$ cat src/rtl/mem_port_arbiter.sv
// mem_port_arbiter
// Shares one variable-latency memory port between instruction fetch and
// data load/store. Each side has a one-deep pending slot. Only one memory
// transaction is outstanding at a time. Data has priority, but after
// STARVE_LIMIT consecutive data grants with a fetch waiting, the fetch wins.
// Each response is routed back to the side that owns the flight.
//
// Ports:
//   i_clk, i_rst                      clock, async active-high reset
//   i_i_valid_addr/i_i_addr           fetch request pulse + address
//   i_flush                           cancel older fetch state (taken jump)
//   o_i_valid_inst/o_i_inst           fetch response pulse + 32-bit instruction
//   i_d_valid_addr/i_d_addr/i_d_wen/i_d_wdata  data request pulse + payload
//   o_d_valid/o_d_rdata               data completion pulse + load data (0 for stores)
//   o_m_valid/o_m_addr/o_m_wen/o_m_wdata       memory request (registered)
//   i_m_valid_data/i_m_rdata          memory response/ack
//   o_err                             sticky protocol-error flag
module mem_port_arbiter #(
    parameter int ADDR_W       = 64,
    parameter int DATA_W       = 64,
    parameter int STARVE_LIMIT = 2
) (
    input  logic              i_clk,
    input  logic              i_rst,
    input  logic              i_i_valid_addr,
    input  logic [ADDR_W-1:0] i_i_addr,
    input  logic              i_flush,
    output logic              o_i_valid_inst,
    output logic [31:0]       o_i_inst,
    input  logic              i_d_valid_addr,
    input  logic [ADDR_W-1:0] i_d_addr,
    input  logic              i_d_wen,
    input  logic [DATA_W-1:0] i_d_wdata,
    output logic              o_d_valid,
    output logic [DATA_W-1:0] o_d_rdata,
    output logic              o_m_valid,
    output logic [ADDR_W-1:0] o_m_addr,
    output logic              o_m_wen,
    output logic [DATA_W-1:0] o_m_wdata,
    input  logic              i_m_valid_data,
    input  logic [DATA_W-1:0] i_m_rdata,
    output logic              o_err
);

    localparam logic [3:0] LIMIT = 4'(STARVE_LIMIT);

    typedef enum logic [1:0] {IDLE, BUSY_I, BUSY_D} state_t;
    state_t state, state_nx;

    logic              i_pend;
    logic [ADDR_W-1:0] i_pend_addr;
    logic              d_pend;
    logic [ADDR_W-1:0] d_pend_addr;
    logic              d_pend_wen;
    logic [DATA_W-1:0] d_pend_wdata;
    logic [3:0]        starve_cnt;
    logic              fl_hi;      // in-flight fetch selects upper word
    logic              fl_cancel;  // in-flight fetch was flushed
    logic              fl_store;   // in-flight data op is a store

    logic              idle;
    logic              i_occ, i_acc, i_drop;
    logic              d_occ, d_acc, d_drop;
    logic              ip, dp;
    logic [ADDR_W-1:0] ia, da;
    logic              dw;
    logic [DATA_W-1:0] dwd;
    logic              grant_i, grant_d;
    logic              resp, mem_err;

    always_comb begin
        idle   = (state == IDLE);
        // A flush retires all older fetch state, so a fetch in the same
        // cycle is never treated as a re-request.
        i_occ  = !i_flush && (i_pend || (state == BUSY_I && !fl_cancel));
        i_acc  = i_i_valid_addr && !i_occ;
        i_drop = i_i_valid_addr && i_occ;
        d_occ  = d_pend || (state == BUSY_D);
        d_acc  = i_d_valid_addr && !d_occ;
        d_drop = i_d_valid_addr && d_occ;

        // Effective pending requests, with same-cycle arrivals bypassed in.
        ip  = (i_pend && !i_flush) || i_acc;
        ia  = i_acc ? i_i_addr : i_pend_addr;
        dp  = d_pend || d_acc;
        da  = d_acc ? i_d_addr  : d_pend_addr;
        dw  = d_acc ? i_d_wen   : d_pend_wen;
        dwd = d_acc ? i_d_wdata : d_pend_wdata;

        grant_i = idle && ip && (!dp || starve_cnt == LIMIT);
        grant_d = idle && dp && !grant_i;
        resp    = i_m_valid_data && !idle;
        mem_err = i_m_valid_data && idle;
    end

    always_comb begin
        state_nx = state;
        case (state)
            IDLE: begin
                if (grant_i)      state_nx = BUSY_I;
                else if (grant_d) state_nx = BUSY_D;
            end
            BUSY_I, BUSY_D: if (i_m_valid_data) state_nx = IDLE;
            default: state_nx = IDLE;
        endcase
    end

    always_ff @(posedge i_clk or posedge i_rst) begin
        if (i_rst) state <= IDLE;
        else       state <= state_nx;
    end

    always_ff @(posedge i_clk or posedge i_rst) begin
        if (i_rst) begin
            i_pend         <= 1'b0;
            i_pend_addr    <= '0;
            d_pend         <= 1'b0;
            d_pend_addr    <= '0;
            d_pend_wen     <= 1'b0;
            d_pend_wdata   <= '0;
            starve_cnt     <= '0;
            fl_hi          <= 1'b0;
            fl_cancel      <= 1'b0;
            fl_store       <= 1'b0;
            o_m_valid      <= 1'b0;
            o_m_addr       <= '0;
            o_m_wen        <= 1'b0;
            o_m_wdata      <= '0;
            o_i_valid_inst <= 1'b0;
            o_i_inst       <= '0;
            o_d_valid      <= 1'b0;
            o_d_rdata      <= '0;
            o_err          <= 1'b0;
        end else begin
            // Pending slots: a granted request never lands in its slot.
            if (grant_i)      i_pend <= 1'b0;
            else if (i_acc) begin
                i_pend      <= 1'b1;
                i_pend_addr <= i_i_addr;
            end else if (i_flush) i_pend <= 1'b0;

            if (grant_d)      d_pend <= 1'b0;
            else if (d_acc) begin
                d_pend       <= 1'b1;
                d_pend_addr  <= i_d_addr;
                d_pend_wen   <= i_d_wen;
                d_pend_wdata <= i_d_wdata;
            end

            if (grant_i)            starve_cnt <= '0;
            else if (grant_d && ip) starve_cnt <= starve_cnt + 4'd1;
            else if (!ip)           starve_cnt <= '0;

            if (grant_i)                          fl_cancel <= 1'b0;
            else if (i_flush && state == BUSY_I)  fl_cancel <= 1'b1;

            o_m_valid <= grant_i || grant_d;
            if (grant_i) begin
                o_m_addr  <= ia;
                o_m_wen   <= 1'b0;
                o_m_wdata <= '0;
                fl_hi     <= ia[2];
            end else if (grant_d) begin
                o_m_addr  <= da;
                o_m_wen   <= dw;
                o_m_wdata <= dwd;
                fl_store  <= dw;
            end

            // A flush landing with the response also suppresses it.
            o_i_valid_inst <= resp && state == BUSY_I && !fl_cancel && !i_flush;
            if (resp && state == BUSY_I && !fl_cancel && !i_flush)
                o_i_inst <= fl_hi ? i_m_rdata[63:32] : i_m_rdata[31:0];

            o_d_valid <= resp && state == BUSY_D;
            if (resp && state == BUSY_D)
                o_d_rdata <= fl_store ? '0 : i_m_rdata;

            o_err <= o_err | i_drop | d_drop | mem_err;
        end
    end

endmodule

$ cat config.mk
export PLATFORM = asap7
export DESIGN_NAME = mem_port_arbiter
export DESIGN_NICKNAME = d
export VERILOG_FILES = /design/src/rtl/mem_port_arbiter.sv
export SDC_FILE = /design/constraint.sdc
export NUM_CORES = 1
export LEC_CHECK = 0
export BUFFER_PORTS_ARGS = -buffer_cell BUFx2_ASAP7_75t_R
export CAP_MARGIN = 20
export CORE_ASPECT_RATIO = 0.75
export CORE_MARGIN = 2.5
export CORE_UTILIZATION = 51
export CORNER = TC
export CTS_CLUSTER_SIZE = 20
export DETAILED_ROUTE_END_ITERATION = 12
export PLACE_DENSITY = 0.89
export SKIP_LAST_GASP = 1
export SLEW_MARGIN = 30
export SYNTH_ARGS = -nofsm -noshare
export SYNTH_HDL_FRONTEND = slang
export SYNTH_SLANG_ARGS = --single-unit
$ cat constraint.sdc
# times in ps, capacitances in fF
create_clock -name i_clk -period 1050 [get_ports i_clk]
set_input_delay 0 -clock i_clk [delete_from_list [all_inputs] [get_ports i_clk]]
set_output_delay 0 -clock i_clk [all_outputs]
set_load 10 [all_outputs]
# Word level (Yosys, flattened, before mapping)
# Cells that the tools add are included.
dict set report op_classes {
  addsub 1
  multipliers 0
  div 0
  magnitude_cmp 0
  n_eq_ne 6
  n_shift 0
  n_mux 26
  bitwise_logic 4
  n_reduce_logical 40
}
# operator n
set ops {}
lappend ops {{64-bit two-way mux} 8}
lappend ops {{32-bit two-way mux} 1}
lappend ops {{1-bit logical AND} 19}
lappend ops {{4-bit two-way mux} 3}
lappend ops {{1-bit two-way mux} 10}
lappend ops {{1-bit zero test} 7}
lappend ops {{1-bit logical OR} 6}
lappend ops {{2-bit two-way mux} 3}
lappend ops {{3-bit by 1-bit != test with 1-bit output, second input constant} 2}
lappend ops {{2-bit nonzero test} 3}
lappend ops {{4-bit by 1-bit adder with 4-bit output, second input constant} 1}
lappend ops {{4-bit by 2-bit == test with 1-bit output, second input constant} 1}
lappend ops {{2-bit case mux with 2 select lines} 1}
lappend ops {{2-bit AND reduction} 2}
lappend ops {{1-bit bitwise OR} 3}
lappend ops {{3-bit nonzero test} 1}
lappend ops {{2-bit by 1-bit == test with 1-bit output, second input constant} 1}
lappend ops {{2-bit == test, second input constant} 1}
lappend ops {{2-bit zero test} 1}
lappend ops {{2-bit != test, second input constant} 1}
lappend ops {{2-bit OR reduction} 1}
lappend ops {{1-bit NOT} 1}
dict set report word_totals {
  register_bits 433
  latchBits 0
  ram_bits 0
  rom_bits 0
  in_bits 263
  elab_cells 97
  memories 0
}

# Longest topological paths before layout
# Gate-level depths: netlist (run 1).
dict set report logic_depth {
  ltp_word 14
  depth_mapped 9
}

# Least setup slack after synthesis (run 1)
# Ideal clock, no wire load.
dict set report synth_timing {
  kind {reg-to-reg}
  from {register state[0]}
  to {register o_m_addr[0]}
  arrival_time_ps 291.7
  slack_ps 735.8
  path_stages_with_launch 10
  period_less_slack_ps 314.2
  cell_sequence {DFFASRHQNx1 -> BUFx6f -> OR4x1 -> BUFx3 -> AO21x1 -> BUFx6f -> OAI21x1 -> BUFx12f -> BUFx12f -> AO221x2}
}
dict set report synth_via {
  elab_chain_len 12
  word_cells_on_any_way 25
}
# element line
set synth_lines {}
lappend synth_lines {{start, declared} 48} ;# state_t state, state_nx;
lappend synth_lines {{start signal, assigned} 110} ;# else state <= state_nx;
lappend synth_lines {{2-bit by 1-bit == test with 1-bit output} 75} ;# i_occ = !i_flush && (i_pend || (state == BUSY_I && !fl_cancel));
lappend synth_lines {{1-bit logical AND} 75}
lappend synth_lines {{1-bit logical OR} 75}
lappend synth_lines {{1-bit logical AND} 75}
lappend synth_lines {{1-bit zero test} 76} ;# i_acc = i_i_valid_addr && !i_occ;
lappend synth_lines {{1-bit logical AND} 76}
lappend synth_lines {{1-bit logical OR} 83} ;# ip = (i_pend && !i_flush) || i_acc;
lappend synth_lines {{1-bit logical AND (2 in a row)} 90} ;# grant_i = idle && ip && (!dp || starve_cnt == LIMIT);
lappend synth_lines {{1-bit zero test} 91} ;# grant_d = idle && dp && !grant_i;
lappend synth_lines {{1-bit logical AND} 91}
lappend synth_lines {{2-bit nonzero test (no source line)} n/a}
lappend synth_lines {{end signal, assigned} 159} ;# o_m_addr <= ia;
lappend synth_lines {{end, declared} 37} ;# output logic [ADDR_W-1:0] o_m_addr,
# Parallel ways exist; a longest one is shown, timed or not. The select of a mux whose other input is x is not followed.
# A chain may end at the register's enable or synchronous reset.

# Worst setup path in the final report (run 1)
dict set report layout_timing {
  from {register state[1]}
  to {register o_m_wdata[20]}
}
dict set report layout_via {
  elab_chain_len 12
  word_cells_on_any_way 24
}
# element line
set layout_lines {}
lappend layout_lines {{2-bit by 1-bit == test with 1-bit output} 75}
lappend layout_lines {{1-bit logical AND} 75}
lappend layout_lines {{1-bit logical OR} 75}
lappend layout_lines {{1-bit logical AND} 75}
lappend layout_lines {{1-bit zero test} 76}
lappend layout_lines {{1-bit logical AND} 76}
lappend layout_lines {{1-bit logical OR} 83}
lappend layout_lines {{1-bit logical AND (2 in a row)} 90}
lappend layout_lines {{1-bit zero test} 91}
lappend layout_lines {{1-bit logical AND} 91}
lappend layout_lines {{2-bit nonzero test (no source line)} n/a}
lappend layout_lines {{end signal, assigned} 166} ;# o_m_wdata <= dwd;
lappend layout_lines {{end, declared} 39} ;# output logic [DATA_W-1:0] o_m_wdata,
# Parallel ways exist; a longest one is shown, timed or not. The select of a mux whose other input is x is not followed.

==> out/metrics.cfg, run 1 <==
[outcome]
status = complete, but fails checks
violations = slew limit

[timing]
timing.slew.headroom = -0.201
worst_pin_slew_ps = 384
layout_min_cycle_time_ps = 609
fin_skew_ps = 11.1
setup_tns_ps = 0
timing.fmax_mhz = 1640
drv_slew = 63
setup_violations = 0
post-route-period-util = 0.580
rsz0062_at_grt = false
hold_violations = 0

[logic_synthesis]
syn_inst = 2280
ys_seq_area_frac = 0.506
synth-simple-area-share = 0.148
synth_comb_area_leader = compound AO/OA/AOI/OAI gates
synth_common_cells = 433 x DFFASRHQNx1, 374 x INVx1, 297 x AO21x1, 259 x AND3x1, 162 x BUFx2
ys_async_sr_fraction = 1.00
syn-cell-area_sq_um = 324
synthAdderAreaFrac = 0
ys.flop_type = DFFASRHQNx1
post_synth.cell_area_avg_sq_um = 0.142
synth_area_leaders = DFFASRHQNx1 51%, AO21x1 8.0%, AND3x1 7.0%
synth_xor_area_frac = 0
yosysMostFrequentCell = DFFASRHQNx1
yosys_warnings = 1
synth.distinct_cells = 33
synth_top_area_share = 0.506
synth_seq_cells = 433
yosysTopAreaCell = DFFASRHQNx1
synth_compound_area_frac = 0.248

[pwr]
p_sw_mw = 1.48
switching_share = 0.451
p_int_mw = 1.80
comb_power_share = 0.621
peakVddDrop_v = 0.00337
p_total_mw = 3.29
power_density_mw_per_mm2 = 7000
leakagePower_nw = 347
power_frac_seq = 0.279
power_frac_clock = 0.100

[cts]
cts_tree = done
cts.sinks = 433
numCtsBuffers = 25
cts_buffer_depth = 3
cts-root-buf = BUFx8
worstSkewPairLatency_ps = 97
cts.reportedPaths.clkPinSlew_ps = 17
htree_levels = 1

[cells_and_area]
fillerInstances = 2109
final_net_count = 4466
diodes = 0
area_growth_pct = 44.6
drive_gt1_frac = 0.477

[worst_setup_path]
cp.arrival_ps = 683
critPathCaptureType = flop
criticalPathCategory = reg2reg
crit_fanout = 60
rrSetupSlack_ps = 441
ff2ff_path_depth = 13
r2r-start = state[1]
timing.rr.end = o_m_wdata[20]
crit_required_ps = 1124
startpoint_type = flop

[floorplan]
coreArea_sq_um = 628
num_rows = 80
dieArea_sq_um = 916
die_x_um = 34.1
start_util = 0.517
die-height_um = 26.8
io-pin-count = 492

[flow_run]
maxCapViolations = 0

[route]
drc = 0
ant_nets = 0
firstDrtPassIters = 5
vias_per_cell = 7.51
num_vias = 33100
wl_um = 11900
routedWlPerCell_um = 2.71
drt_iter0_drc = 1005

[placed_design]
place.port_buffers = 491
gp_congestion = 0.576
dp_hpwl_um = 6120

[hold_path]
min_delay_worst_endpoint = o_m_addr[24]
hold_depth = 7
min_path_type = in2reg
min_from = i_d_addr[24]

[global_routing]
grt_usage = 0.128
grt_pass1_vias = 26500
grt_overflow = 0
grt_max_degree = 129
grt_pass1_wl_um = 15200

## final cells by class
class                   instances  area (sq um)  share of cell area
inverters                     376          16.6              0.0354
multi-input cells            1283           128               0.274
clock buffers                  30          8.15              0.0174
repair buffers               1651           127               0.271
flip-flops and latches        433           164               0.350
well taps                     201          5.86              0.0125
tie cells                     433          18.9              0.0404
## kinds of logic after synthesis
logic type      Yosys count
other cells               1
simple gates            547
buf+inv                 563
flops                   433
compound gates          736
## stage by stage
stage          cell area, sq um   util  worst slack, ps  cells  hold WS [ps]
2_1_floorplan               343      -              454   2712         -3.63
3_3_place_gp                372  0.594              406   3240          20.7
3_5_place_dp                374  0.595              398   3244          15.7
4_1_cts                     430  0.685              383   3931         -52.6
5_1_grt                     469  0.748              431   4407         -1.51
6_report                    469  0.748              441   4407          1.36
## critical path: stages, from the launching register on
cell and delay [ps]:
DFFASRHQNx1 93, INVx2 30, OR4x1 45, BUFx6f 32, AO21x2 36, BUFx3 21
BUFx16f 23, BUFx16f 39, OAI21x1 32, BUFx6f 30, BUFx6f 25, BUFx6f 33
BUFx24 42, AO21x1 36
## flip-flops by register name (all words and copies together) (netlist names)
signal / flops
o_m_addr: 64
d_pend_wdata: 64
fl_store: 1
o_err: 1
fl_cancel: 1
o_i_inst: 32
i_pend_addr: 64
d_pend: 1
state: 2
d_pend_wen: 1
o_d_valid: 1
o_i_valid_inst: 1
o_m_valid: 1
o_d_rdata: 64
starve_cnt: 4
o_m_wen: 1
d_pend_addr: 64
fl_hi: 1
o_m_wdata: 64
i_pend: 1
## timing repair
| item | in CTS | in global routing |
|---|---|---|
| resized for setup | 0 | 0 |
| hold buffers | 657 | 460 |
| setup buffers | 0 | 0 |
| hold endpoints to repair | 601 | 257 |
| endpoints found under the setup margin | 0 | 0 |
## worst max-delay path by stage
stage / slack, ps / to / from
2_1_floorplan: 454 / d_pend / i_rst
3_3_place_gp: 406 / o_m_addr[32] / state[1]
3_5_place_dp: 398 / o_m_addr[26] / state[1]
4_1_cts: 383 / o_m_addr[54] / state[1]
5_1_grt: 431 / o_m_wdata[19] / state[1]
6_report: 441 / o_m_wdata[20] / state[1]
## cell usage in the layout, fill, tap and decap left out, types with 5 or more instances in the layout
cell	count
AO221x1	93
BUFx24	13
OA21x2	106
BUFx3	12
DFFASRHQNx1	433
TIEHIx1	433
AO221x2	35
OR3x1	33
AND3x1	259
BUFx2	1611
INVx2	5
OR2x2	65
AND2x2	39
NAND2x1	137
BUFx6f	15
BUFx16f	25
BUFx8	5
AOI21x1	127
INVx1	370
AO21x1	295
NOR2x1	7
OA211x2	68
## routing by layer
layer	part of all wire	vias to the layer above	track usage	routed length, um
M7	0	-	0.000845	0
M6	0.00042	0	0.0000661	5
M5	0.076	12	0.0484	910
M4	0.18	714	0.0559	2180
M3	0.50	4387	0.265	5990
M2	0.24	16900	0.258	2860
M1	-	11100	-	-
## power groups by stage
stage	Clock (mW)	Combinational [mW]	Sequential, mW
floorplan	0	1.46	0.903
global placement	0	1.66	0.906
detailed placement	0	1.68	0.912
CTS	0.326	1.84	0.903
global route	0.342	2.09	0.924
finish	0.329	2.04	0.916
Note: power is estimated with default switching activity, not from simulation.
==> run 2, diff against run 1 <==
clock period = 510 ps   (was 1050 ps; I/O delays follow)
==> run 2 against run 1 <==
Effect of this change: critical path type unchanged; the run now ends clean; utilization shrank 0.28 points; flip-flop and latch count is the same; critical endpoint is now o_m_addr[5]; critical path depth shrank 5; highest routed layer unchanged; final area shrank 0.38%.
==> out/metrics.cfg, run 2 (synthesized netlist as in run 1, its figures left out) <==
[flow_run]
maxCapViolations = 0  ; unchanged

[timing]
layout_min_cycle_time_ps = 470  ; was 609 ps
drv_slew = 0  ; was 63
worst_pin_slew_ps = 221  ; was 384 ps
fin_ws_ps = 40.1  ; was 441 ps
hold_slack_ps = 1.23  ; was 1.36 ps
setup_tns_ps = 0  ; unchanged
post-route-period-util = 0.921  ; was 0.580
hold_violations = 0  ; unchanged
timing.slew.headroom = 0.309  ; was -0.201
timing.fmax_mhz = 2130  ; was 1640 MHz
rsz0062_at_grt = false  ; unchanged
setup_violations = 0  ; unchanged
fin_skew_ps = 12.6  ; was 11.1 ps

[cells_and_area]
drive_gt1_frac = 0.478  ; was 0.477
final_cell_mix = 1616 x BUFx2, 433 x DFFASRHQNx1, 433 x TIEHIx1  ; was 1611 x BUFx2, 433 x DFFASRHQNx1, 433 x TIEHIx1
layout_commonest_cell = BUFx2  ; unchanged
stdcell_area_sq_um = 468  ; was 469 sq um
final_core_util = 0.745  ; was 0.748
final_net_count = 4479  ; was 4466
final_cells = 4417  ; was 4407
diodes = 0  ; unchanged
area_growth_pct = 44.1  ; was 44.6%

[placed_design]
dp_hpwl_um = 6330  ; was 6120 um
placed_area_sq_um = 374  ; about the same
place.port_buffers = 491  ; unchanged
dp_cells = 3255  ; was 3244
gp_congestion = 0.595  ; was 0.576
post-place-ws_ps = 121  ; was 398 ps

[route]
drc = 0  ; unchanged
routedWlPerCell_um = 2.76  ; was 2.71 um
firstDrtPassIters = 5  ; unchanged
drt_iter0_drc = 1056  ; was 1005
wl_um = 12200  ; was 11900 um
num_vias = 33500  ; was 33100
ant_nets = 0  ; unchanged
vias_per_cell = 7.59  ; was 7.51

[pwr]
p_total_mw = 6.74  ; was 3.29 mW
peakVddDrop_v = 0.00672  ; was 0.00337 V
power_density_mw_per_mm2 = 14400  ; was 7000 mW/mm^2
leakagePower_nw = 343  ; was 347 nW

[worst_setup_path]
crit_required_ps = 582  ; was 1124 ps
criticalPathCategory = reg2reg  ; unchanged
startpoint_type = flop  ; unchanged
ff2ff_path_depth = 8  ; was 13
critPathMaxStageDelay_ps = 90  ; was 93 ps
timing.rr.end = o_m_addr[5]  ; was o_m_wdata[20]
crit_path_top_delay_cell = DFFASRHQNx1  ; unchanged
critPathBufInv = 4  ; was 9
crit_family = buffers and inverters  ; unchanged
rrSetupSlack_ps = 40  ; was 441 ps
crit_chain = INVx2 -> OR4x1 -> NAND2x1 -> BUFx10 -> BUFx24 -> AO21x1 -> AO221x2 -> BUFx2  ; was INVx2 -> OR4x1 -> BUFx6f -> AO21x2 -> BUFx3 -> BUFx16f -> BUFx16f -> OAI21x1 -> BUFx6f -> BUFx6f -> BUFx6f -> BUFx24 -> AO21x1
r2r-start = state[1]  ; unchanged
critPathCaptureType = flop  ; unchanged
cp.arrival_ps = 542  ; was 683 ps
crit_fanout = 82  ; was 60

[cts]
post-cts-setup-buffers = 0  ; unchanged
numCtsBuffers = 25  ; unchanged
cts-root-buf = BUFx8  ; unchanged
cts.sinks = 433  ; unchanged
cts_tree = done  ; unchanged
hold_buffers = 658  ; was 657
cts.reportedPaths.clkPinSlew_ps = 23  ; was 17 ps
htree_levels = 1  ; unchanged
worstSkewPairLatency_ps = 99  ; was 97 ps
cts_buffer_depth = 3  ; unchanged

[global_routing]
grt_overflow = 0  ; unchanged
use_m2 = 0.272  ; was 0.258
grt_max_degree = 129  ; unchanged
top_usage_layer = M2  ; was M3
grt_usage = 0.130  ; was 0.128
gr-usage-m3 = 0.264  ; was 0.265
grt_pass1_wl_um = 15300  ; was 15200 um
grt_use_m4 = 0.0493  ; was 0.0559
grt_pass1_vias = 26300  ; was 26500

[floorplan]
start_util = 0.517  ; unchanged
dieArea_sq_um = 916  ; unchanged
io-pin-count = 492  ; unchanged
num_rows = 80  ; unchanged
die_x_um = 34.1  ; unchanged
coreArea_sq_um = 628  ; unchanged
die-height_um = 26.8  ; unchanged

[hold_path]
min_path_type = in2reg  ; unchanged
min_from = i_d_addr[2]  ; was i_d_addr[24]
hold_depth = 6  ; was 7
min_delay_worst_endpoint = o_m_addr[2]  ; was o_m_addr[24]

[outcome]
status = complete, no violations  ; was complete, but fails checks

## run 2: changes by cell type in the layout (fill, tap and decap cells not counted), sizes merged
cell  previous run  this run
INV            376       377
BUF           1681      1690
## run 2: area by class of cell
cell class | instances | area [sq um]
Clock buffer | 26 | 7.79
Clock inverter | 1 | 0.0729
Fill cell | 2095 | 160
Inverter | 376 | 16.7
Multi-Input combinational cell | 1283 | 128
Sequential cell | 433 | 164
Tap cell | 201 | 5.86
Tie cell | 433 | 18.9
Timing Repair Buffer | 1664 | 126
## run 2: power by group
group          leakage (nW)  internal [mW]  switching (mW)
Sequential             73.7           1.65           0.241
Combinational           257           1.70            2.48
Clock                  12.4          0.325           0.346
Total                   343           3.68            3.07
## run 2: worst max-delay path by stage
stage              from  slack, ps        endpoint  cells past startpoint
2_1_floorplan     i_rst        117          d_pend                      1
3_3_place_gp   state[1]        128  i_pend_addr[0]                      6
3_5_place_dp   state[1]        121  i_pend_addr[8]                      6
4_1_cts        state[0]         94    o_m_addr[24]                      8
5_1_grt        state[1]         37     o_m_addr[7]                      8
6_report       state[1]         40     o_m_addr[5]                      8
## run 2: per-layer routing
layer	part of all wire	wire length, um	vias to the layer above
M6	0.00090	11	0
M7	0	0	-
M1	-	-	11100
M2	0.24	2950	17100
M5	0.074	898	12
M3	0.50	6150	4573
M4	0.18	2170	747
## run 2: worst register-to-register path, stage delays in order (launching register included)
cell,delay (ps)
DFFASRHQNx1,90
INVx2,33
OR4x1,56
NAND2x1,23
BUFx10,29
BUFx24,83
AO21x1,84
AO221x2,30
BUFx2,20
==> run 3, diff against run 2 <==
RECOVER_POWER = 50   (was default)
==> run 3 against run 2 <==
Effect of this change: the flow now finishes with violations (capacitance limit, slew limit); flip-flop and latch count stayed put; cell count is the same; global-route usage unchanged; combinational power barely moved; worst setup slack worse by 6.0 ps; final area shrank 0.18%; critical path type unchanged; critical endpoint unchanged.
==> out/metrics.cfg, run 3 (synthesized netlist as in run 1, its figures left out) <==
[placed_design]
gp_congestion = 0.595  ; unchanged
place.port_buffers = 491  ; unchanged
dp_hpwl_um = 6330  ; unchanged

[cts]
cts_buffer_depth = 3  ; unchanged
cts_tree = done  ; unchanged
cts-root-buf = BUFx8  ; unchanged
numCtsBuffers = 25  ; unchanged
cts.sinks = 433  ; unchanged
worstSkewPairLatency_ps = 98  ; was 99 ps
cts.reportedPaths.clkPinSlew_ps = 17  ; was 23 ps
htree_levels = 1  ; unchanged

[timing]
layout_min_cycle_time_ps = 476  ; was 470 ps
post-route-period-util = 0.933  ; was 0.921
drv_slew = 174  ; was 0
worst_pin_slew_ps = 491  ; was 221 ps
rsz0062_at_grt = false  ; unchanged
fin_skew_ps = 12.5  ; was 12.6 ps
setup_violations = 0  ; unchanged
hold_violations = 0  ; unchanged
setup_tns_ps = 0  ; unchanged
timing.fmax_mhz = 2100  ; was 2130 MHz
timing.slew.headroom = -0.535  ; was 0.309

[cells_and_area]
layout_commonest_cell = BUFx2  ; unchanged
drive_gt1_frac = 0.478  ; about the same
fillerInstances = 2101  ; was 2095
final_cell_mix = 1625 x BUFx2, 433 x DFFASRHQNx1, 433 x TIEHIx1  ; was 1616 x BUFx2, 433 x DFFASRHQNx1, 433 x TIEHIx1
diodes = 0  ; unchanged
area_growth_pct = 43.8  ; was 44.1%
final_core_util = 0.744  ; was 0.745
final_net_count = 4479  ; unchanged

[route]
drt_iter0_drc = 1065  ; was 1056
wl_um = 12200  ; about the same
num_vias = 33600  ; was 33500
firstDrtPassIters = 5  ; unchanged
routedWlPerCell_um = 2.76  ; about the same
vias_per_cell = 7.60  ; was 7.59
wl_m3_um = 6150  ; about the same
drc = 0  ; unchanged
m2_length_um = 2970  ; was 2950 um
routed-wl-m4_um = 2150  ; was 2170 um
ant_nets = 0  ; unchanged

[global_routing]
grt_max_degree = 129  ; unchanged
grt_pass1_wl_um = 15300  ; unchanged
grt_pass1_vias = 26300  ; unchanged
grt_overflow = 0  ; unchanged
grt_usage = 0.130  ; unchanged

[floorplan]
coreArea_sq_um = 628  ; unchanged
io-pin-count = 492  ; unchanged
die-height_um = 26.8  ; unchanged
dieArea_sq_um = 916  ; unchanged
num_rows = 80  ; unchanged
die_x_um = 34.1  ; unchanged
start_util = 0.517  ; unchanged

[worst_setup_path]
cp.arrival_ps = 548  ; was 542 ps
startpoint_type = flop  ; unchanged
criticalPathCategory = reg2reg  ; unchanged
crit_fanout = 82  ; unchanged
crit_required_ps = 583  ; was 582 ps
critPathCaptureType = flop  ; unchanged
rrSetupSlack_ps = 34  ; was 40 ps

[pwr]
power_density_mw_per_mm2 = 14400  ; about the same
leakagePower_nw = 341  ; was 343 nW
peakVddDrop_v = 0.00672  ; about the same

[flow_run]
maxCapViolations = 1  ; was 0

[hold_path]
min_path_type = in2reg  ; unchanged

[outcome]
status = complete, but fails checks  ; was complete, no violations
violations = capacitance limit, slew limit

-- run 3: layout make-up --
type                       count  area, sq um  area share
clock inverter                 1       0.0729    0.000156
clock buffer                  26         7.79      0.0167
timing repair buffer        1664          125       0.268
inverter                     376         16.5      0.0354
sequential                   433          164       0.352
multi-input combinational   1283          128       0.275
tie                          433         18.9      0.0406
tap                          201         5.86      0.0126
-- run 3: repair_timing --
| action | in CTS | in global routing |
|---|---|---|
| endpoints found under the hold margin | 574 | 248 |
| setup buffers | 0 | 0 |
| hold buffers | 658 | 468 |
-- run 3: critical path, cell delays in order, from the launching register on --
cell	delay, ps
DFFASRHQNx1	91
INVx2	31
OR4x1	56
NAND2x1	23
BUFx10	29
BUFx24	49
AO21x1	40
AO221x2	30
BUFx2	19
-- run 3: report_power, final --
group	internal (mW)	switching [mW]	leakage [nW]	total, mW
clock network	0.325	0.345	12.4	0.669
logic	1.70	2.48	255	4.19
registers	1.65	0.241	73.7	1.89
-- run 3: path summary, 6_finish.rpt --
check	from	to	depth (start not counted)
min	i_m_rdata[38]	o_i_inst[6]	6
min reg2reg	d_pend_addr[29]	d_pend_addr[29]	1
max reg2reg	state[1]	o_m_addr[5]	8
min in group asynchronous	i_rst	i_pend_addr[52]	7
max in group asynchronous	i_rst	o_m_addr[32]	8
max	state[1]	o_m_addr[5]	8
-- run 3: per-stage QoR --
stage / total power [mW] / cells / area (sq um) / hold slack, ps / setup slack, ps
finish: 6.74 / 4417 / 467 / 1.17 / 34.1
global route: 6.88 / 4417 / 467 / -2.77 / 37.5
CTS: 6.31 / 3940 / 430 / -52.4 / 93.6
detailed placement: 5.35 / 3255 / 374 / 18.8 / 121
global placement: 5.30 / 3255 / 374 / 18.6 / 128
floorplan: 4.87 / 2712 / 343 / -3.63 / 117
-- run 3: layer usage --
metal  share of wire  global-route usage
M3              0.50               0.264
M2              0.24               0.272
M7                 0                   0
M6           0.00041                   0
M4              0.18              0.0493
M5             0.074              0.0505
